--- src/rtl/ram_seq_engine_if.sv ---
// Bundles the command handshake and RAM port of ram_seq_engine.
// master = engine side, slave = control logic / RAM side.
interface ram_seq_engine_if #(
   parameter int unsigned AW = 8,
   parameter int unsigned DW = 64
);
   logic          start;
   logic [1:0]    op;
   logic [AW-1:0] src;
   logic [AW-1:0] dst;
   logic [AW:0]   len;
   logic [DW-1:0] pattern;
   logic          busy;
   logic          done;
   logic [AW:0]   err_cnt;
   logic          ram_cen;
   logic          ram_wen;
   logic [AW-1:0] ram_addr;
   logic [DW-1:0] ram_din;
   logic [DW-1:0] ram_dout;

   modport master (
      input  start, op, src, dst, len, pattern, ram_dout,
      output busy, done, err_cnt, ram_cen, ram_wen, ram_addr, ram_din
   );

   modport slave (
      output start, op, src, dst, len, pattern, ram_dout,
      input  busy, done, err_cnt, ram_cen, ram_wen, ram_addr, ram_din
   );
endinterface

--- src/rtl/ram_seq_engine.sv ---
// Block command engine (FILL / COPY / CHECK) driving a single-port
// synchronous RAM with registered read data.
module ram_seq_engine #(
   parameter int unsigned AW = 8,
   parameter int unsigned DW = 64
) (
   input  logic                 clk,
   input  logic                 reset_n,
   ram_seq_engine_if.master     bus
);
   typedef enum logic [2:0] {
      S_IDLE, S_FILL, S_COPY_RD, S_COPY_WR, S_CHK, S_CHK_DRAIN, S_DONE
   } state_t;

   localparam logic [AW:0] LEN_MAX = {1'b1, {AW{1'b0}}};
   localparam logic [AW:0] ONE     = (AW+1)'(1);

   state_t        state, state_nx;
   logic [AW-1:0] src_r, dst_r;
   logic [AW:0]   len_r, idx, err_r, len_eff;
   logic [DW-1:0] pat_r;
   logic          last, mismatch;

   logic          cen, wen;
   logic [AW-1:0] addr;
   logic [DW-1:0] din;

   always_comb len_eff = (bus.len > LEN_MAX) ? LEN_MAX : bus.len;
   always_comb last     = (idx == len_r - ONE);
   always_comb mismatch = (bus.ram_dout != pat_r);

   always_ff @(posedge clk) begin
      if (!reset_n) state <= S_IDLE;
      else          state <= state_nx;
   end

   always_comb begin
      state_nx = state;
      cen      = 1'b0;
      wen      = 1'b0;
      addr     = '0;
      din      = '0;
      unique case (state)
         S_IDLE: begin
            if (bus.start) begin
               if (len_eff == '0 || bus.op == 2'b11) state_nx = S_DONE;
               else if (bus.op == 2'b00)             state_nx = S_FILL;
               else if (bus.op == 2'b01)             state_nx = S_COPY_RD;
               else                                  state_nx = S_CHK;
            end
         end
         S_FILL: begin
            cen  = 1'b1;
            wen  = 1'b1;
            addr = dst_r + idx[AW-1:0];
            din  = pat_r;
            if (last) state_nx = S_DONE;
         end
         S_COPY_RD: begin
            cen      = 1'b1;
            addr     = src_r + idx[AW-1:0];
            state_nx = S_COPY_WR;
         end
         S_COPY_WR: begin
            // Read data arrives this cycle and is written straight back out.
            cen      = 1'b1;
            wen      = 1'b1;
            addr     = dst_r + idx[AW-1:0];
            din      = bus.ram_dout;
            state_nx = last ? S_DONE : S_COPY_RD;
         end
         S_CHK: begin
            cen  = 1'b1;
            addr = dst_r + idx[AW-1:0];
            if (last) state_nx = S_CHK_DRAIN;
         end
         S_CHK_DRAIN: state_nx = S_DONE;
         S_DONE:      state_nx = S_IDLE;
         default:     state_nx = S_IDLE;
      endcase
   end

   always_ff @(posedge clk) begin
      if (!reset_n) begin
         src_r <= '0;
         dst_r <= '0;
         len_r <= '0;
         pat_r <= '0;
         idx   <= '0;
         err_r <= '0;
      end else begin
         unique case (state)
            S_IDLE: begin
               if (bus.start) begin
                  src_r <= bus.src;
                  dst_r <= bus.dst;
                  len_r <= len_eff;
                  pat_r <= bus.pattern;
                  idx   <= '0;
                  err_r <= '0;
               end
            end
            S_FILL, S_COPY_WR: idx <= idx + ONE;
            S_CHK: begin
               // Data for word idx-1 is on ram_dout; word 0 has not arrived yet.
               idx <= idx + ONE;
               if (idx != '0 && mismatch) err_r <= err_r + ONE;
            end
            S_CHK_DRAIN: if (mismatch) err_r <= err_r + ONE;
            default: ;
         endcase
      end
   end

   assign bus.busy     = (state != S_IDLE);
   assign bus.done     = (state == S_DONE);
   assign bus.err_cnt  = err_r;
   assign bus.ram_cen  = cen;
   assign bus.ram_wen  = wen;
   assign bus.ram_addr = addr;
   assign bus.ram_din  = din;
endmodule

--- src/flat_wrapper.sv ---
// flat-port wrapper written by rule: the top's interface ports become plain ports
module ram_seq_engine_flat 
#(
   parameter int unsigned AW = 8,
   parameter int unsigned DW = 64
)
  (clk, reset_n, bus_start, bus_op, bus_src, bus_dst, bus_len, bus_pattern, bus_ram_dout, bus_busy, bus_done, bus_err_cnt, bus_ram_cen, bus_ram_wen, bus_ram_addr, bus_ram_din);
  ram_seq_engine_if #(.AW(AW), .DW(DW)) bus_i ();
  input  logic clk;
  input  logic reset_n;
  input wire logic [$bits(bus_i.start)-1:0] bus_start;
  input wire logic [$bits(bus_i.op)-1:0] bus_op;
  input wire logic [$bits(bus_i.src)-1:0] bus_src;
  input wire logic [$bits(bus_i.dst)-1:0] bus_dst;
  input wire logic [$bits(bus_i.len)-1:0] bus_len;
  input wire logic [$bits(bus_i.pattern)-1:0] bus_pattern;
  input wire logic [$bits(bus_i.ram_dout)-1:0] bus_ram_dout;
  output wire logic [$bits(bus_i.busy)-1:0] bus_busy;
  output wire logic [$bits(bus_i.done)-1:0] bus_done;
  output wire logic [$bits(bus_i.err_cnt)-1:0] bus_err_cnt;
  output wire logic [$bits(bus_i.ram_cen)-1:0] bus_ram_cen;
  output wire logic [$bits(bus_i.ram_wen)-1:0] bus_ram_wen;
  output wire logic [$bits(bus_i.ram_addr)-1:0] bus_ram_addr;
  output wire logic [$bits(bus_i.ram_din)-1:0] bus_ram_din;
  assign bus_i.start = bus_start;
  assign bus_i.op = bus_op;
  assign bus_i.src = bus_src;
  assign bus_i.dst = bus_dst;
  assign bus_i.len = bus_len;
  assign bus_i.pattern = bus_pattern;
  assign bus_i.ram_dout = bus_ram_dout;
  assign bus_busy = bus_i.busy;
  assign bus_done = bus_i.done;
  assign bus_err_cnt = bus_i.err_cnt;
  assign bus_ram_cen = bus_i.ram_cen;
  assign bus_ram_wen = bus_i.ram_wen;
  assign bus_ram_addr = bus_i.ram_addr;
  assign bus_ram_din = bus_i.ram_din;
  ram_seq_engine #(.AW(AW), .DW(DW)) u_core (.clk(clk), .reset_n(reset_n), .bus(bus_i));
endmodule
--- config.mk ---
export PLATFORM = asap7
export DESIGN_NAME = ram_seq_engine_flat
export DESIGN_NICKNAME = d
export VERILOG_FILES = /design/src/rtl/ram_seq_engine_if.sv /design/src/rtl/ram_seq_engine.sv /design/src/flat_wrapper.sv
export SDC_FILE = /design/constraint.sdc
export NUM_CORES = 1
export LEC_CHECK = 0
export BUFFER_PORTS_ARGS = -buffer_cell BUFx2_ASAP7_75t_R
export CORE_MARGIN = 2
export CORE_UTILIZATION = 45
export CORNER = BC
export CTS_CLUSTER_SIZE = 12
export DETAILED_ROUTE_END_ITERATION = 8
export PLACE_DENSITY = 0.71
export SLEW_MARGIN = 25
export SYNTH_ARGS = -nofsm -noshare
export SYNTH_HDL_FRONTEND = slang
export SYNTH_SLANG_ARGS = --single-unit
--- constraint.sdc ---
# times in ps, capacitances in fF
create_clock -name clk -period 400 [get_ports clk]
set_input_delay 20 -clock clk [delete_from_list [all_inputs] [get_ports clk]]
set_output_delay 20 -clock clk [all_outputs]
set_load 3 [all_outputs]
# After elaboration in Yosys (flattened, before gate mapping)
# Cells that the tools add are included.
op_classes:
  addsub: 5
  order_cmp: 1
  n_eq_ne: 15
  muxes: 18
  reduce_logical: 16
ops:
  columns: ["op", "n"]
  rows:
  - ["one-hot mux 64 bit (2 select lines)", 1]
  - ["!= test 64 bit", 1]
  - ["2-to-1 mux 9 bit", 4]
  - ["one-hot mux 9 bit (3 select lines)", 1]
  - ["2-to-1 mux 3 bit", 7]
  - ["adder 9 x 1 -> 9 bit, second input constant", 2]
  - ["one-hot mux 3 bit (6 select lines)", 1]
  - ["one-hot mux 9 bit (2 select lines)", 1]
  - ["adder 8 bit", 2]
  - ["one-hot mux 8 bit (2 select lines)", 1]
  - ["equality test 3 bit, second input constant", 3]
  - ["equality test 9 bit", 1]
  - ["greater-than comparator 9 bit, second input constant", 1]
  - ["zero test 9 bit", 1]
  - ["nonzero test 9 bit", 1]
  - ["subtractor 9 x 1 -> 9 bit, second input constant", 1]
  - ["!= test 2 x 1 -> 1 bit, second input constant", 4]
  - ["equality test 3 x 2 -> 1 bit, second input constant", 2]
  - ["nonzero test 3 bit", 2]
  - ["AND reduction 2 bit", 2]
  - ["AND reduction 4 bit", 1]
  - ["OR reduction 4 bit", 1]
  - ["equality test 3 x 1 -> 1 bit, second input constant", 1]
  - ["zero test 3 bit", 1]
  - ["other kinds (11)", 12]
word_totals:
  register_bits: 110
  output_inout_bits: 85
  wordCells: 62

# Logic depth before layout (Yosys ltp)
# Gate-level depths: netlist of the first run.
depth:
  word_depth: 7
  mapped_depth: 12

# Worst setup path before layout of the first run
# OpenSTA, ideal clock, no wires.
synth_timing:
  kind: "register -> output"
  start: "reg u_core.state[1]"
  end: "out bus_ram_addr[6]"
  arrival_ps: 293.0
  required_time_ps: 380.0
  setup_slack_ps: 87.0
  path_stages_with_launch: 13
  path_buffers: 3
  path_cell_list: "DFFHQNx1 INVx1 BUFx2 BUFx2 BUFx2 AND3x1 AOI21x1 FAx1 MAJx2 MAJx2 AND4x1 NOR3x1 AND4x1"
synth_via:
  elab_chain_len: 3
synth_lines:
  columns: ["item", "line", "rtl"]
  rows:
  - ["start, declared", "ram_seq_engine.sv:18", "state_t state, state_nx;"]
  - ["start signal, assigned", "ram_seq_engine.sv:34", "else state <= state_nx;"]
  - ["equality test 3 x 1 -> 1 bit (tied with other cells)", "ram_seq_engine.sv:43", "unique case (state)"]
  - ["OR reduction 3 bit (no source line)", null, null]
  - ["one-hot mux 8 bit (2 select lines) *", "ram_seq_engine.sv:43", null]
  - ["end, declared", "flat_wrapper.sv:23", "output wire logic [$bits(bus_i.ram_addr)-1:0] bus_ram_addr;"]
# Mark *: on every way between the ends. The rest lies on a longest branch, timed or not.

# Worst setup path in the final report of the first run
layout_timing:
  start: "reg u_core.state[0]"
  end: "out bus_ram_addr[6]"
# The elaborated chain is that of the path after synthesis.

==> run metrics, run 1 <==
vias per std cell=7.014; FFs w/ async S/R, synth=0%; maxcap violations=0; Die Wd=19.62 µm; Inst Count DP=1216; M4 Wirelength=369 µm; Pwr Density=11250 nW/µm²; Mapped Cells=917; Worst Tran Pin Value=188.2 ps; final worst-path cycle share=96.51%; worst-case clock buffer depth=2; kind of end point of the critical path=output port; Post-Route Utilization=56.32%; Syn. warnings=1; gr usage total=9.323%; Critical Path RT=380 ps; max-slew violations=0; Mapped Area=109.7 µm²; vias in the first global route=8119; Final min period=386.0 ps; Die Span Y=19.62 µm; Starting Density=45.85%; H-tree depth=3; pin count of the biggest net entering global routing=74; initial drt markers=195; first-pass GRT wire length=4.560 mm; Routed Antenna Nets=0; Pwr Total=0.001517 W; DR pass1 iterations=4; die footprint=384.7 µm²; post-synth cell types=35; GP Congestion=0.5726; syn avg cell area=0.1197 µm²; Synth Flop Type=DFFHQNx1; core area=239.3 µm²; Crit Path Category=register to output port; synthesized netlist net count=1076; VDD IR max=0.003568 V; Worst-path clk slew=26 ps; clock skew=4.665 ps; final hold violation count=0; Leakage Power=94.83 nW; share of cells above drive strength 1=62.98%; Net Sw Power=0.0005072 W; endpoints failing setup=0; share of total power in sequential cells=36.3%; Vias=9174; CTS Sinks=110; TritonCTS clock tree=built; Top Ports=243; FF+latch count, synth=110; post-DP HPWL=2.359 mm; fin cells=1308; status=complete, no violations; M2 Wirelength=1.189 mm; Post-Route WL=3.125 mm; internal power=0.001010 W; Max Freq=2.590 GHz; Num CTS Buffers=9; GRT Residual Overflow=0; DRC=0; area added between synthesis and finish=22.84%; max_slew headroom=41.17%; M3 Wirelength=1.341 mm; Layout Nets=1348; Crit path arrival time=366 ps; Setup crit start kind=register; final antenna diode count=0; RSZ-0062 raised after global routing=false; Clk network pwr share=18.9%; number of port buffers=242; sequential share of the synthesized area=29.23%; type of the most critical hold path=input port to register; Fillers=1247; Logic pwr share=44.8%; CTS Root Buffer Type=BUFx4; sw frac=33.44%; FP Rows=57; drt wl/cell=2.389 µm; Skew-Pair Late Insertion Delay=52 ps; Fin Setup TNS=0 ps; Worst Path Max Fanout=13
==> routing by layer <==
| metal | vias up | part of all wire [%] | track usage [%] |
|---|---|---|---|
| M1 | 3563 | - | - |
| M2 | 4841 | 38 | 21.23 |
| M3 | 618 | 43 | 16.80 |
| M4 | 152 | 12 | 3.651 |
| M5 | 0 | 7.2 | 4.205 |
| M6 | 0 | 0 | 0 |
| M7 | - | 0 | 0 |
==> repair_timing <==
item / 4_1_cts / 5_1_grt
endpoints found under the setup margin: 0 / 1
setup buffers: 0 / 0
gates resized for setup: 0 / 3
hold buffers: 52 / 24
hold endpoints to repair: 27 / 24
==> cells by family after synthesis <==
group                    share of synthesized area, %
AO/OA/AOI/OAI                                   21.33
AND/OR/NAND/NOR                                 27.33
buffers and inverters                           8.238
adder cells (fa/ha/maj)                        0.9035
XOR/XNOR                                        12.97
flip-flops                                      29.23
==> cell usage after synthesis, types with 10 or more instances <==
| cell type | number | area share (%) |
|---|---|---|
| AND2x2 | 151 | 12 |
| DFFHQNx1 | 110 | 29 |
| INVx1 | 95 | 3.8 |
| OA211x2 | 87 | 9.2 |
| AO21x1 | 84 | 6.7 |
| OR2x2 | 71 | 5.7 |
| BUFx2 | 59 | 3.9 |
| XNOR2x2 | 56 | 8.2 |
| NAND2x1 | 31 | 2.5 |
| AND3x1 | 23 | 1.8 |
| OA21x2 | 20 | 1.9 |
| XNOR2x1 | 19 | 3.0 |
| OR4x1 | 16 | 1.5 |
| AND4x1 | 12 | 1.1 |
| XOR2x2 | 12 | 1.8 |
| NOR2x1 | 10 | 0.80 |
==> sequential cells by signal, indices dropped and copies added, names as in the netlist <==
name                count
u_core.idx              9
u_core.bus.err_cnt      9
u_core.state            3
u_core.len_r            9
u_core.pat_r           64
u_core.dst_r            8
u_core.src_r            8
==> path summary, 6_finish.rpt <==
path | start | endpoint | slack, ps | cells after the start
setup / recovery | u_core.state[0]$_SDFFE_PN0P_ | bus_ram_addr[6] | 14 | 11
hold / removal | bus_pattern[8] | u_core.pat_r[8]$_SDFFE_PN0P_ | 2 | 3
setup reg to reg | u_core.state[1]$_SDFFE_PN0P_ | u_core.bus.err_cnt[6]$_SDFFE_PN0P_ | 98 | 6
hold reg to reg | u_core.bus.err_cnt[8]$_SDFFE_PN0P_ | u_core.bus.err_cnt[8]$_SDFFE_PN0P_ | 54 | 2
==> power by group through the flow <==
stage,logic [W],registers [W],clock network (W)
after floorplan,0.000560,0.000555,0
after global placement,0.000656,0.000566,0
after detailed placement,0.000658,0.000567,0
after CTS,0.000671,0.000550,0.000287
after global routing,0.000706,0.000554,0.000300
final,0.000679,0.000551,0.000287
==> placed cells by master, fill, tap and decap left out, drive strengths merged, types with 3 or more instances in the layout <==
master	n
OR3	7
AO32	8
BUF	338
OR5	8
AO22	3
DFFHQN	110
OAI21	6
NAND2	31
OA211	87
NOR2	10
AOI21	6
OR2	72
OR4	16
XOR2	12
MAJ	6
AND4	12
AND2	151
AO21	84
AND3	23
XNOR2	75
INV	96
OA21	20
==> per-stage QoR <==
step | instance area [µm²] | hold WS [ps] | setup WS, ps
floorplan | 109.7 | 22.63 | 86.99
global placement | 126.5 | 35.74 | 65.27
global route | 134.8 | -0.09811 | 4.906
finish | 134.8 | 2.438 | 13.96
CTS | 133.0 | 0.1944 | 0.7177
detailed placement | 126.5 | 36.04 | 59.27
==> cell type report <==
cell class              instances  area [µm²]  share of cell area, %
multi-input cells             648       68.69                  50.96
repair buffers                325       23.85                  17.70
clock buffers                  13       1.895                  1.406
inverters                      95       4.170                  3.094
clock inverters                 3      0.7436                 0.5516
well taps                     114       3.324                  2.466
flip-flops and latches        110       32.12                  23.83
==> worst max-delay path, stage by stage (launching register included) <==
cell      delay, ps
DFFHQNx2         59
AND2x2           36
NAND2x2          24
AO21x1           23
NOR2x1           15
FAx1             32
MAJx2            27
MAJx2            22
AND4x1           26
NOR3x1           12
AND4x1           15
BUFx2            16
Power figures use the tool's default switching activity.
==> inputs of run 2 (changes only) <==
--- a/config.mk
+++ b/config.mk
@@ -5,13 +5,16 @@
 export SDC_FILE = /design/constraint.sdc
 export NUM_CORES = 1
 export LEC_CHECK = 0
+export ABC_AREA = 1
 export BUFFER_PORTS_ARGS = -buffer_cell BUFx2_ASAP7_75t_R
 export CORE_MARGIN = 2
 export CORE_UTILIZATION = 45
 export CORNER = BC
 export CTS_CLUSTER_SIZE = 12
 export DETAILED_ROUTE_END_ITERATION = 8
+export GPL_TIMING_DRIVEN = 0
 export PLACE_DENSITY = 0.71
+export RECOVER_POWER = 25
 export SLEW_MARGIN = 25
 export SYNTH_ARGS = -nofsm -noshare
 export SYNTH_HDL_FRONTEND = slang
==> run 2 against run 1 <==
Total power is 25% higher. Clock skew grew 0.54 ps. Non-clock buffer count rose by 165. Setup slack improved by 40 ps. Clock-buffer cell count up 2. Register-to-register slack better by 34 ps. Synthesized cell count decreased by 9.9%. Global-route usage is 0.70 points higher. Sequential power is 15% higher. Critical path depth is 1 higher. Die area fell by 2.2%. Clock power rose by 11%.
==> run metrics, run 2 <==
status=complete, no violations; Crit path arrival time=326 ps; GRT Residual Overflow=0; Die Wd=19.40 µm; first-pass GRT wire length=4.794 mm; initial drt markers=114; Max Freq=2.892 GHz; top cells by count, synth=AO22x1, INVx1, DFFHQNx1; synthesized netlist net count=985; RSZ-0062 raised after global routing=false; multi-input logic area=63.80 µm²; final hold violation count=0; commonest non-fill, non-tap cells in the layout=BUFx2, AO22x1, INVx1; FP Rows=56; max_slew headroom=70.03%; final worst-path cycle share=86.45%; H-tree depth=3; Worst Path Max Fanout=10; commonest non-fill, non-tap cell in the layout=BUFx2; most common cell in the synthesized netlist=AO22x1; CP Cell Sequence=AND2x2 -> NAND2x2 -> BUFx6f -> NOR2x1 -> AO21x1 -> BUFx2 -> FAx1 -> INVx1 -> AO21x1 -> XOR2x2 -> NOR2x2 -> BUFx2; Starting Density=46.00%; Pwr Total=0.001897 W; endpoints failing setup=0; max FFs per register=64; max-slew violations=0; top-area cell type share of the netlist area=30.07%; final antenna diode count=0; Sequential Area=32.08 µm²; Fillers=1263; Layout Nets=1440; post-synth cell types=41; Pwr Density=13110 nW/µm²; drt wl/cell=2.326 µm; Routed Antenna Nets=0; Leakage Power=90.13 nW; gr usage total=10.02%; Fin Setup TNS=0 ps; Num CTS Buffers=9; Max stage delay on crit path=56 ps; area added between synthesis and finish=35.62%; number of port buffers=242; pin count of the biggest net entering global routing=18; Synth area leader=DFFHQNx1; Setup crit start kind=register; maxcap violations=0; sequential share of the synthesized area=30.07%; Skew-Pair Late Insertion Delay=53 ps; slowest CP cell=DFFHQNx1; Mapped Area=106.7 µm²; Reg with most FFs=u_core.pat_r; GP Congestion=0.5584; Syn. warnings=1; DRC=0; Final min period=345.8 ps; type of the most critical hold path=input port to register; Vias=9432; Die Span Y=19.40 µm; VDD IR max=0.003499 V; core area=231.9 µm²; Fin Hold WS=0.1628 ps; TritonCTS clock tree=built; worst-case clock buffer depth=2; Critical Path RT=380 ps; die footprint=376.2 µm²; Worst Path Buf+Inv=4; post-DP HPWL=2.517 mm; CTS Sinks=110; Crit Path Category=register to output port; Synth Flop Type=DFFHQNx1; syn avg cell area=0.1291 µm²; Worst Tran Pin Value=95.91 ps; family with the most delay on the worst path=buffers and inverters; Post-Route WL=3.252 mm; Worst-path clk slew=26 ps; FF+latch count, synth=110; share of cells above drive strength 1=49.46%; FFs w/ async S/R, synth=0%; clock skew=5.206 ps; vias in the first global route=8839; post-cts gate resize count=0; Mapped Cells=826; Top Ports=243; kind of end point of the critical path=output port; vias per std cell=6.747; Area contributors post-synth=DFFHQNx1, AO22x1, XOR2x2; DR pass1 iterations=4; postcts setup bufs=0; CTS Root Buffer Type=BUFx4
[run 2: changes by cell type in the layout (fill, tap and decap cells not counted), sizes merged, moves of 67 or more]
cell,previous run,this run
OA211,87,1
BUF,338,505
AO21,84,17
AND2,151,13
XNOR2,75,4
OR2,72,2
AO22,3,145
[run 2: cells by family (layout without fill, tap and decap cells)]
group	count (synthesis)	after routing	synth area share, %
AOI/OAI and AO/OA	252	252	29.21
xor gates and xnor gates	68	68	10.25
adders and majority gates	1	1	0.1914
buffers and inverters	195	655	9.937
DFF	110	110	30.07
and+or+nand+nor	200	200	20.34
[run 2: where the power goes]
part | leakage, nW | internal [W] | switching, W
Combinational | 69.8 | 0.000428 | 0.000515
Clock | 2.33 | 0.000168 | 0.000149
Sequential | 18.0 | 0.000570 | 0.0000662
[run 2: metal layers]
layer	wire length (µm)	vias to the layer above	global-route usage, %
M7	0	-	0
M1	-	3696	-
M6	0	0	0
M3	1426	635	18.62
M5	257	0	5.321
M2	1206	4914	21.67
M4	362	187	3.616
[run 2: through the flow]
step	instances	setup slack, ps	instance area [µm²]	utilization [%]
after global routing	1398	40.86	144.7	62.39
after detailed placement	1180	111.5	127.6	55.02
final	1398	54.22	144.7	62.39
after CTS	1387	53.31	144.1	62.15
after global placement	1180	112.6	127.6	55.02
after floorplan	826	141.4	106.7	-
[run 2: area by class of cell]
type	instances	area share (%)
Sequential cell	110	22.17
Buffer	46	2.651
Multi-Input combinational cell	521	44.10
Timing Repair Buffer	444	22.37
Clock inverter	1	0.08063
Inverter	149	4.636
Tap cell	112	2.258
Clock buffer	15	1.723
[run 2: final timing paths]
path | startpoint | end | slack [ps] | depth (start not counted)
max | u_core.state[0]$_SDFFE_PN0P_ | bus_ram_addr[4] | 54 | 12
min | bus_start | u_core.state[1]$_SDFFE_PN0P_ | 0.2 | 4
max reg2reg | u_core.state[0]$_SDFFE_PN0P_ | u_core.pat_r[27]$_SDFFE_PN0P_ | 132 | 8
min reg2reg | u_core.len_r[8]$_SDFFE_PN0P_ | u_core.len_r[8]$_SDFFE_PN0P_ | 44 | 1
[run 2: repair_timing]
item                                   in CTS  in global routing
hold buffers                              191                 11
endpoints found under the hold margin      91                 11
setup endpoints to repair                   0                  0
[run 2: tightest hold or removal path, cell delays in order]
cell     delay, ps
BUFx2           13
NOR2x2          10
AOI21x1         10
AND3x1          12
==> inputs of run 3 (changes only) <==
--- a/config.mk
+++ b/config.mk
@@ -14,7 +14,7 @@
 export DETAILED_ROUTE_END_ITERATION = 8
 export GPL_TIMING_DRIVEN = 0
 export PLACE_DENSITY = 0.71
-export RECOVER_POWER = 25
+export RECOVER_POWER = 50
 export SLEW_MARGIN = 25
 export SYNTH_ARGS = -nofsm -noshare
 export SYNTH_HDL_FRONTEND = slang
==> run 3 against run 2 <==
Register-to-register slack hardly changed. Combinational power hardly changed. Clock skew is 0.053 ps higher. Worst hold slack worse by 0.091 ps. Global-route usage is the same. Sequential share of layout area about the same. Total power barely moved. Non-clock buffer count unchanged.
==> run metrics, run 3 (synthesis results as in run 2) <==
Top Ports=243; Fin Setup TNS=0 ps; maxcap violations=0; Post-Route WL=3.252 mm; CP Cell Sequence=AND2x2 -> NAND2x2 -> BUFx6f -> NOR2x1 -> AO21x1 -> BUFx2 -> FAx1 -> INVx1 -> AO21x1 -> XOR2x2 -> NOR2x2 -> BUFx2; r2r endpoint=u_core.pat_r[27]$_SDFFE_PN0P_; gr usage total=10.02%; Pwr Density=13110 nW/µm²; Inst Count DP=1180; Worst R2R Setup Slack=132 ps; die footprint=376.2 µm²; TritonCTS clock tree=built; Setup crit start kind=register; Leakage Power=90.08 nW; Final min period=345.9 ps; Max Freq=2.891 GHz; family with the most delay on the worst path=buffers and inverters; first-pass GRT wire length=4.794 mm; kind of end point of the critical path=output port; final antenna diode count=0; Starting Density=46.00%; max-slew violations=0; GP Congestion=0.5584; CTS Sinks=110; post-DP HPWL=2.517 mm; vias per std cell=6.746; post-route cell area=144.6 µm²; placed instance area=127.6 µm²; Worst R2R Start=u_core.state[0]$_SDFFE_PN0P_; area added between synthesis and finish=35.57%; DR pass1 iterations=4; Num CTS Buffers=9; final hold violation count=0; max_slew headroom=70.03%; Worst Path Buf+Inv=4; initial drt markers=114; Die Wd=19.40 µm; pin count of the biggest net entering global routing=18; Routed Antenna Nets=0; Critical Path RT=380 ps; Fin Hold WS=0.07188 ps; H-tree depth=3; Hold Crit Depth=4; hold_buf cts=191; Worst Path Max Fanout=10; Layout Nets=1440; vias in the first global route=8839; Worst Tran Pin Value=95.91 ps; share of cells above drive strength 1=49.38%; clock skew=5.259 ps; CTS Root Buffer Type=BUFx4; FF-to-FF path depth=8; Hold EP=u_core.state[1]$_SDFFE_PN0P_; Worst-path clk slew=26 ps; endpoints failing setup=0; RSZ-0062 raised after global routing=false; max FFs per register=64; Max stage delay on crit path=56 ps; worst hold start=bus_start; FP Rows=56; Crit Path Category=register to output port; type of the most critical hold path=input port to register; commonest non-fill, non-tap cells in the layout=BUFx2, AO22x1, INVx1; worst-case clock buffer depth=2; Die Span Y=19.40 µm; status=complete, no violations; GRT Residual Overflow=0; Skew-Pair Late Insertion Delay=53 ps; Vias=9431; Crit path arrival time=326 ps; core area=231.9 µm²; commonest non-fill, non-tap cell in the layout=BUFx2; VDD IR max=0.003499 V; Reg with most FFs=u_core.pat_r; postcts setup bufs=0; drt wl/cell=2.326 µm; fin cells=1398; DRC=0; post-cts gate resize count=0; number of port buffers=242; slowest CP cell=DFFHQNx1; final worst-path cycle share=86.47%; Post-Route Utilization=62.36%
[run 3: changes by cell type in the layout (fill, tap and decap cells not counted)]
| cell | before | now |
|---|---|---|
| NAND2x1 | 51 | 52 |
| NAND2x2 | 15 | 14 |
[run 3: stage by stage]
| step | worst slack (ps) | total power, W |
|---|---|---|
| final | 54.11 | 0.001896 |
| after global routing | 40.86 | 0.001955 |
| after CTS | 53.31 | 0.001904 |
| after detailed placement | 111.5 | 0.001550 |
| after global placement | 112.6 | 0.001545 |
| after floorplan | 141.4 | 0.001375 |
[run 3: worst max path at each step]
| stage | depth (start not counted) | to | slack, ps | startpoint |
|---|---|---|---|---|
| finish | 12 | bus_ram_addr[4] | 54 | u_core.state[0]$_SDFFE_PN0P_ |
| global route | 12 | bus_ram_addr[4] | 41 | u_core.state[0]$_SDFFE_PN0P_ |
| CTS | 12 | bus_ram_addr[4] | 53 | u_core.state[2]$_SDFFE_PN0P_ |
| detailed placement | 12 | bus_ram_addr[4] | 112 | u_core.state[2]$_SDFFE_PN0P_ |
| global placement | 12 | bus_ram_addr[4] | 113 | u_core.state[2]$_SDFFE_PN0P_ |
| floorplan | 11 | bus_ram_addr[4] | 141 | u_core.state[2]$_SDFFE_PN0P_ |
[run 3: where the power goes]
part	internal, W	switching, W
sequential	0.000570	0.0000658
clock	0.000168	0.000149
combinational	0.000428	0.000515
[run 3: area by class of cell]
type,instances,area (µm²)
buffer,46,3.835
tap,112,3.266
clock inverter,1,0.1166
inverter,149,6.707
timing repair buffer,444,32.37
sequential,110,32.08
multi-input combinational,521,63.74
fill,1264,87.28
clock buffer,15,2.493
[run 3: worst reg2reg max path, stage delays in order, from the launching register on]
cell	delay (ps)
DFFHQNx1	56
AND2x2	29
NAND2x1	28
NOR2x1	18
BUFx2	31
AND2x2	33
BUFx2	35
AO22x1	26
BUFx2	14
[run 3: per-layer routing]
| layer | global-route usage [%] | vias to the layer above | wire [µm] |
|---|---|---|---|
| M7 | 0 | - | 0 |
| M6 | 0 | 0 | 0 |
| M3 | 18.62 | 638 | 1425 |
| M5 | 5.321 | 0 | 257 |
| M1 | - | 3696 | - |
| M4 | 3.616 | 187 | 361 |
| M2 | 21.67 | 4910 | 1207 |
